**config.mk**
```make
export PLATFORM = ihp-sg13g2
export DESIGN_NAME = fxp_complex_multiplier
export DESIGN_NICKNAME = d
export VERILOG_FILES = /design/src/rtl/fxp_pkg.sv /design/src/rtl/fxp_round_sat.sv /design/src/rtl/fxp_complex_multiplier.sv
export SDC_FILE = /design/constraint.sdc
export NUM_CORES = 2
export LEC_CHECK = 0
export BUFFER_PORTS_ARGS = -buffer_cell sg13g2_buf_2
export CORE_MARGIN = 25
export CORE_UTILIZATION = 32
export CTS_CLUSTER_SIZE = 8
export DETAILED_ROUTE_END_ITERATION = 10
export HOLD_SLACK_MARGIN = 0.05
export PLACE_DENSITY = 0.49
export SYNTH_ARGS = -nofsm -noshare
export SYNTH_HDL_FRONTEND = slang
export SYNTH_SLANG_ARGS = --single-unit
```
**constraint.sdc**
```tcl
create_clock -name clk -period 7.36 [get_ports clk]
set_clock_uncertainty 0.1 [all_clocks]
set_input_delay 1.104 -clock clk [delete_from_list [all_inputs] [get_ports clk]]
set_output_delay 1.104 -clock clk [all_outputs]
set_load 0.01 [all_outputs]
```
**src/rtl/fxp_pkg.sv**
```systemverilog
// Fixed-point helpers for fxp_complex_multiplier: the SHIFT derivation, the
// saturation bounds and the shared round/saturate kernel.
package fxp_pkg;

  localparam int WIDE_W = 64;

  typedef logic signed [WIDE_W-1:0] wide_t;

  typedef struct packed {
    logic  sat;
    wide_t value;
  } rs_result_t;

  function automatic int shiftOf(input int fracA, input int fracB, input int fracP);
    return fracA + fracB - fracP;
  endfunction

  function automatic wide_t satMax(input int width);
    return (wide_t'(1) <<< (width - 1)) - wide_t'(1);
  endfunction

  function automatic wide_t satMin(input int width);
    return -(wide_t'(1) <<< (width - 1));
  endfunction

  // Optional half-LSB bias goes in before the floor shift, and clamping comes last.
  function automatic rs_result_t roundSat(input wide_t x, input int shift,
                                          input int width, input logic roundEn);
    rs_result_t r;
    wide_t      t;
    t = x;
    if (roundEn && shift > 0) t = t + (wide_t'(1) <<< (shift - 1));
    t = t >>> shift;
    r.sat   = 1'b0;
    r.value = t;
    if (t > satMax(width)) begin
      r.sat   = 1'b1;
      r.value = satMax(width);
    end else if (t < satMin(width)) begin
      r.sat   = 1'b1;
      r.value = satMin(width);
    end
    return r;
  endfunction

endpackage

```
**src/rtl/fxp_round_sat.sv**
```systemverilog
// Scales one wide complex-product component down to the output Q-format.
// Define FXP_CMUL_ROUND_EN for round-half-up; otherwise the shift truncates (floor).
module fxp_round_sat
  import fxp_pkg::*;
#(
  parameter int IN_W  = 33,
  parameter int OUT_W = 16,
  parameter int SHIFT = 15
) (
  input  logic [IN_W-1:0]  val_i,
  output logic [OUT_W-1:0] val_o,
  output logic             sat_o
);

`ifdef FXP_CMUL_ROUND_EN
  localparam logic ROUND_EN = 1'b1;
`else
  localparam logic ROUND_EN = 1'b0;
`endif

  rs_result_t res;
  logic       unusedBits;

  always_comb begin
    res = roundSat(wide_t'($signed(val_i)), SHIFT, OUT_W, ROUND_EN);
  end

  assign val_o      = res.value[OUT_W-1:0];
  assign sat_o      = res.sat;
  assign unusedBits = ^res.value[WIDE_W-1:OUT_W];

endmodule

```
**src/rtl/fxp_complex_multiplier.sv**
```systemverilog
// Three-stage streaming complex multiplier P = A*B or A*conj(B) with saturation.
// Build with FXP_CMUL_ROUND_EN for round-half-up; the default build truncates.
module fxp_complex_multiplier
  import fxp_pkg::*;
#(
  parameter int DATA_W = 16,
  parameter int FRAC_A = 15,
  parameter int FRAC_B = 15,
  parameter int FRAC_P = 15
) (
  input  logic              clk,
  input  logic              reset,
  input  logic              in_valid,
  output logic              in_ready,
  input  logic [DATA_W-1:0] a_re,
  input  logic [DATA_W-1:0] a_im,
  input  logic [DATA_W-1:0] b_re,
  input  logic [DATA_W-1:0] b_im,
  input  logic              conj_b,
  output logic              out_valid,
  input  logic              out_ready,
  output logic [DATA_W-1:0] p_re,
  output logic [DATA_W-1:0] p_im,
  output logic              p_sat,
  output logic              sat_sticky,
  input  logic              clear_sat
);

  localparam int SHIFT  = shiftOf(FRAC_A, FRAC_B, FRAC_P);
  localparam int PROD_W = 2 * DATA_W;
  localparam int SUM_W  = 2 * DATA_W + 1;

  if (SHIFT < 0 || SHIFT > 2 * DATA_W - 2) begin : gBadShift
    $error("fxp_complex_multiplier: SHIFT must lie in 0..2*DATA_W-2");
  end
  if (DATA_W < 2 || DATA_W > 31) begin : gBadWidth
    $error("fxp_complex_multiplier: DATA_W must lie in 2..31");
  end

  typedef logic signed [PROD_W-1:0] prod_t;
  typedef logic signed [SUM_W-1:0]  sum_t;

  logic              ce;
  logic              v1_q, v2_q, v3_q;
  logic [DATA_W-1:0] aRe_q, aIm_q, bRe_q, bIm_q;
  logic              conj_q;
  prod_t             rr_d, ii_d, ri_d, ir_d;
  prod_t             rr_q, ii_q, ri_q, ir_q;
  sum_t              sumRe, sumIm;
  logic [DATA_W-1:0] rndRe, rndIm;
  logic              satRe, satIm;
  logic [DATA_W-1:0] pRe_q, pIm_q;
  logic              pSat_q;
  logic              sticky_q, sticky_d;

  // A held output beat freezes every stage at once.
  assign ce       = !(v3_q && !out_ready);
  assign in_ready = ce;

  always_ff @(posedge clk) begin
    if (reset) begin
      v1_q <= 1'b0;
      v2_q <= 1'b0;
    end else if (ce) begin
      v1_q <= in_valid;
      v2_q <= v1_q;
    end
  end

  always_ff @(posedge clk) begin
    if (ce && in_valid) begin
      aRe_q  <= a_re;
      aIm_q  <= a_im;
      bRe_q  <= b_re;
      bIm_q  <= b_im;
      conj_q <= conj_b;
    end
  end

  // Conjugation flips the sign of the bi products, never of an operand, so -2^(DATA_W-1) is safe.
  always_comb begin
    rr_d = prod_t'($signed(aRe_q)) * prod_t'($signed(bRe_q));
    ir_d = prod_t'($signed(aIm_q)) * prod_t'($signed(bRe_q));
    ii_d = prod_t'($signed(aIm_q)) * prod_t'($signed(bIm_q));
    ri_d = prod_t'($signed(aRe_q)) * prod_t'($signed(bIm_q));
    if (conj_q) begin
      ii_d = -ii_d;
      ri_d = -ri_d;
    end
  end

  always_ff @(posedge clk) begin
    if (ce && v1_q) begin
      rr_q <= rr_d;
      ii_q <= ii_d;
      ri_q <= ri_d;
      ir_q <= ir_d;
    end
  end

  assign sumRe = sum_t'(rr_q) - sum_t'(ii_q);
  assign sumIm = sum_t'(ir_q) + sum_t'(ri_q);

  fxp_round_sat #(.IN_W(SUM_W), .OUT_W(DATA_W), .SHIFT(SHIFT)) uRoundRe (
    .val_i(sumRe),
    .val_o(rndRe),
    .sat_o(satRe)
  );

  fxp_round_sat #(.IN_W(SUM_W), .OUT_W(DATA_W), .SHIFT(SHIFT)) uRoundIm (
    .val_i(sumIm),
    .val_o(rndIm),
    .sat_o(satIm)
  );

  always_ff @(posedge clk) begin
    if (reset) begin
      v3_q   <= 1'b0;
      pRe_q  <= '0;
      pIm_q  <= '0;
      pSat_q <= 1'b0;
    end else if (ce) begin
      v3_q <= v2_q;
      if (v2_q) begin
        pRe_q  <= rndRe;
        pIm_q  <= rndIm;
        pSat_q <= satRe | satIm;
      end
    end
  end

  // A saturated beat leaving the block beats a simultaneous clear.
  always_comb begin
    sticky_d = sticky_q;
    if (clear_sat) sticky_d = 1'b0;
    if (v3_q && out_ready && pSat_q) sticky_d = 1'b1;
  end

  always_ff @(posedge clk) begin
    if (reset) sticky_q <= 1'b0;
    else       sticky_q <= sticky_d;
  end

  assign out_valid  = v3_q;
  assign p_re       = pRe_q;
  assign p_im       = pIm_q;
  assign p_sat      = pSat_q;
  assign sat_sticky = sticky_q;

endmodule

```
# Word level (Yosys, flattened, before mapping)
# Index checks and enable logic that the tools add are counted.
# Widths: inputs -> output; s select.
# totals
regBits	230
inputBits	70
out_inout_bits	36
elab_cells	47
# op_classes
addsub	4
mul	4
n_lt_le_gt_ge	4
muxes	8
bitwise	2
reduce_logical	9
# ops
cell	count
$mux 65	4
$mul 16x16->32	4
$mux 32	2
$neg 32->32	2
$gt 18x16->1 const B	2
$lt 18x16->1 const B	2
$add 32x32->33	1
$sub 32x32->33	1
$logic_and 1x1->1	5
$logic_not 1->1	2
$mux 1	2
$reduce_and 2->1	1
$reduce_bool 2->1	1
$not 1->1	1
$or 1x1->1	1

# Logic depth before layout (Yosys ltp)
# logic_depth
word_depth	5
depth_mapped	47
mapped_depth_nobuf	34

# Hierarchy
# A second synthesis with hierarchy kept.
# unflattened
cells_unflattened	10961
hier_area_um2	119930.9
# by_module_without_submodules
module	n_inst	cells_per_inst	area_each_um2	seq_area_each_um2
fxp_complex_multiplier	1	10843	118548.4	11267.4
fxp_round_sat	2	59	691.2	0.0

# Worst setup path after synthesis
# OpenSTA, ideal clock, no wires.
# synth_timing
path_kind	flip-flop to flip-flop
from	reg bIm_q[6]
to	reg ii_q[31]
setup_ps	117
t_arrival_ps	4637
required_ps	7143
slack_ps	2506
path_stages_with_launch	44
n_path_buf	9
period_less_slack_ps	4854
cell_sequence	dfrbpq_1 buf_8 or2_2 buf_8 o21ai_1 a221oi_1 a22oi_1 buf_4 or2_1 a21o_1 a221oi_1 xor2_1 xor2_1 a221oi_1 a221oi_1 buf_4 nor3_2 o21ai_1 [8 not listed] a221oi_1 buf_2 nor3_2 buf_8 o21ai_1 nand3_1 a221oi_1 buf_2 o21ai_1 buf_4 nor2b_2 o21ai_1 a21oi_2 xnor2_1 xor2_1 a21oi_2 a21oi_2 a21o_1
# synth_via
elab_chain_cells	3
# synth_rtl
element	line_no	source
start: declaration	fxp_complex_multiplier.sv:45	logic [DATA_W-1:0] aRe_q, aIm_q, bRe_q, bIm_q;
start signal: assignment	fxp_complex_multiplier.sv:75	bIm_q <= b_im;
$mul 16x16->32 *	fxp_complex_multiplier.sv:84	ii_d = prod_t'($signed(aIm_q)) * prod_t'($signed(bIm_q));
$neg 32->32	fxp_complex_multiplier.sv:87	ii_d = -ii_d;
$mux 32 *	fxp_complex_multiplier.sv:86	if (conj_q) begin
end signal: assignment	fxp_complex_multiplier.sv:95	ii_q <= ii_d;
end: declaration	fxp_complex_multiplier.sv:48	prod_t rr_q, ii_q, ri_q, ir_q;
# Every way passes the cells marked *; elsewhere a longest branch is shown, timed or not.
# A chain may end at the register's enable or synchronous reset.

# Worst setup path in the final report
# layout_timing
from	reg bIm_q[5]
to	reg ii_q[31]
# The elaborated chain is that of the path after synthesis.

==> results.md <==
* Initial DRT Pass Iterations at 5
* Final nets at 10500
* Hold_buf cts at 0
* Share of cells above drive strength 1 at 0.0224
* R2R Setup Slk at 830 ps
* Hold-critical path endpoint: ii_q[4]$_DFFE_PP_
* Wire length on Metal2 at 152000 um
* Max-slew violations at 0
* Vias post-DR at 64900
* Cts repair resizes at 0
* P&R area growth vs syn at -2.13%
* YS warnings at 1
* Via density at between 6 and 7
* Metal3 routed WL at 139000 um
* CP max-delay cell: a221oi_1
* Crit path kind: reg2reg
* Crit path max fanout at 8
* CTS tree: done
* Post-synth cell types at 41
* Synthesized flop and latch total at 230
* Total GRT Usage at 0.0891
* Num CTS Buffers at 39
* Status: finished, final reports clean
* Post-synthesis mux area share at 0.0182
* Complex-gate fraction of the synthesized area at 0.190
* Worst Path Buf+Inv at 1
* Critical Path Source Type: flop
* Reg2reg end: ii_q[31]$_DFFE_PP_
* First-pass GRT wire length at 445000 um
* Drt total wl at between 300000 and 400000 um
* Initial antenna violation count at 7
* DRT iter0 DRCs at between 4000 and 5000
* Final hold vios at 0
* Chip Width at 653 um
* Worst-skew pair later-pin latency at 320 ps
* Clock sink count at 230
* Finish-stage setup viols at 0
* Clock tree root buffer cell: buf_16
* CP top delay family: compound AO/OA/AOI/OAI gates
* Initial core utilization at 0.321
* DRC Markers at 0
* Avg WL per Cell at 29.2 um
* Dpl hpwl at 261000 um
* Hold Path Depth at 2
* Row count at 159
* Crit. End Element: flop
* Worst-Margin Slew at roughly 830 ps
* Worst reg2reg path depth at 32
* Antenna Nets Post-Route at 0
* Mean Syn Cell Area at 11.0 um^2
* GRT overflow at 0
* Max Cap Viol at 0
* FMAX at roughly 150 MHz
* Fin Hold WS at between 150 and 200 ps
* Core ar. at about 360000 um^2
* I/O Buffers at 105
* # IOs at 106
* Setup TNS at 0 ps
* Fill cell count at roughly 25000
* CP Data Required Time at 7460 ps
* Post-CTS setup buffers at 0
* Max-fanout violation count at 0
* Cell Area, Synth at 116000 um^2
* Worst hold path class: reg2reg
* Die span in y at ~650 um
* CTS clock-pin slew for the worst setup and hold paths at roughly 30 ps
* Relative slew slack at 0.667
* Min Tclk post-route at 6530 ps
* Tcrit/Tclk final at 0.887
* Pin count of the biggest net entering global routing at 9
* Routability cong. at roughly 0.48
* # H-tree levels at 3
* Critical path arrival at 6620 ps
* Clock buffer depth at 3
* Max layer used: Metal5
* Routed Metal4 length at 13900 um
* Largest family of logic cells by synthesized area: simple AND/OR/NAND/NOR gates
* Simple-Gate Fraction of Synth Area at 0.298
* Crit Reg-Reg Startpoint: bIm_q[5]$_DFFE_PP_
* Unrepaired setup endpoints after global routing: no
* Crit-path max cell delay at roughly 550 ps
* Sequential fraction of the synthesis area at 0.0968
* Tapcells at 0
* Post-synthesis xor/xnor area fraction at 0.285
* DIE AREA at 426000 um^2
* Worst Hold Launch: ii_q[4]$_DFFE_PP_
* Post-Syn Instances at 10600
* Vias in the first global route at 61300
per-layer routing:
layer | GRT usage | vias up
Metal1 | - | 33600
Metal3 | 0.149 | 1761
Metal4 | 0.00166 | 24
Metal5 | 0.0000551 | -
Metal2 | 0.211 | 29500
cell families after synthesis:
family          count (synthesis)
mux                           117
xor+xnor                     2284
compound gates               2256
simple gates                 4278
flops                         230
other cells                     1
buf+inv                      1425
synth_stat cells, drive strengths merged:
cell type  count  area share
nand2       1895        0.12
nand3        146       0.011
or4            4     0.00050
and2         314       0.024
nor3         130       0.011
or3           32      0.0035
xor2         553       0.069
o21ai       1197       0.093
a22oi        167       0.016
nor2b        182       0.014
dfrbpq       230       0.097
a21o         208       0.023
nand4         97      0.0091
nor4          24      0.0022
mux2         117       0.018
inv          273       0.013
a21oi        600       0.047
and4           7     0.00087
a221oi        84       0.010
nand3b        22      0.0024
nand2b       278       0.022
nor2         828       0.052
and3          41      0.0045
xnor2       1731        0.22
or2          278       0.022
buf         1152        0.10
tiehi          1    0.000062
registers in the layout, indices dropped and copies added, names as in the netlist, 32 cells and up:
| name | count |
|---|---|
| ir_q | 32 |
| ii_q | 32 |
| rr_q | 32 |
| ri_q | 32 |
worst max-delay path by stage:
stage                                  start                 end  slack (ps)  cells after the start
final                     bIm_q[5]$_DFFE_PP_  ii_q[31]$_DFFE_PP_         830                     32
after global routing      bIm_q[1]$_DFFE_PP_  ri_q[31]$_DFFE_PP_         310                     38
after CTS                 bIm_q[1]$_DFFE_PP_  ri_q[31]$_DFFE_PP_         960                     38
after detailed placement  bIm_q[1]$_DFFE_PP_  ri_q[31]$_DFFE_PP_         970                     38
after global placement    bIm_q[3]$_DFFE_PP_  ii_q[31]$_DFFE_PP_        1060                     35
after floorplan           bIm_q[6]$_DFFE_PP_  ii_q[31]$_DFFE_PP_        2510                     43
stage by stage:
step	util	std cells	instance area, um^2	setup WS, ps
4_1_cts	0.315	10400	114000	962
3_5_place_dp	0.309	10400	112000	974
6_report	0.315	10400	114000	835
3_3_place_gp	0.309	10400	112000	1060
2_1_floorplan	-	10800	118000	2510
5_1_grt	0.315	10400	114000	309
worst register-to-register path: cells and delay by family (launching register included):
family	cells	stage delay, ps
AOI/OAI and AO/OA	14	2520
xor gates and xnor gates	6	1100
buffers and inverters	1	230
DFF	1	270
muxes	1	230
and+or+nand+nor	10	1940
area by class of cell:
type                    count  area (um^2)  area share
multi-input cells        8935        92000       0.808
flip-flops and latches    230        11300      0.0989
repair buffers            730         5530      0.0485
clock buffers              41         1860      0.0163
tie cells                 230         1670      0.0147
inverters                 273         1500      0.0131
clock inverters             5         36.3    0.000319
diodes                      3         16.3    0.000143
placed cells by master, fill, tap and decap left out, types with 117 or more instances in the layout:
cell type,Yosys,layout
o21ai_1,1197,1197
or2_1,277,277
xnor2_1,1731,1731
a21o_1,205,205
nand3_1,146,146
xor2_1,553,553
buf_1,767,606
and2_1,313,313
nand2_1,1877,1877
dfrbpq_1,230,230
nor2_1,815,815
tiehi,1,230
nor2b_1,181,181
mux2_1,117,117
buf_2,181,123
nor3_1,122,122
a22oi_1,167,167
a21oi_1,585,585
nand2b_1,277,277
inv_1,268,270
Power is left out: the tool's default activity adds up to more than one toggle a clock period on the data nets, which glitch-free logic cannot reach.
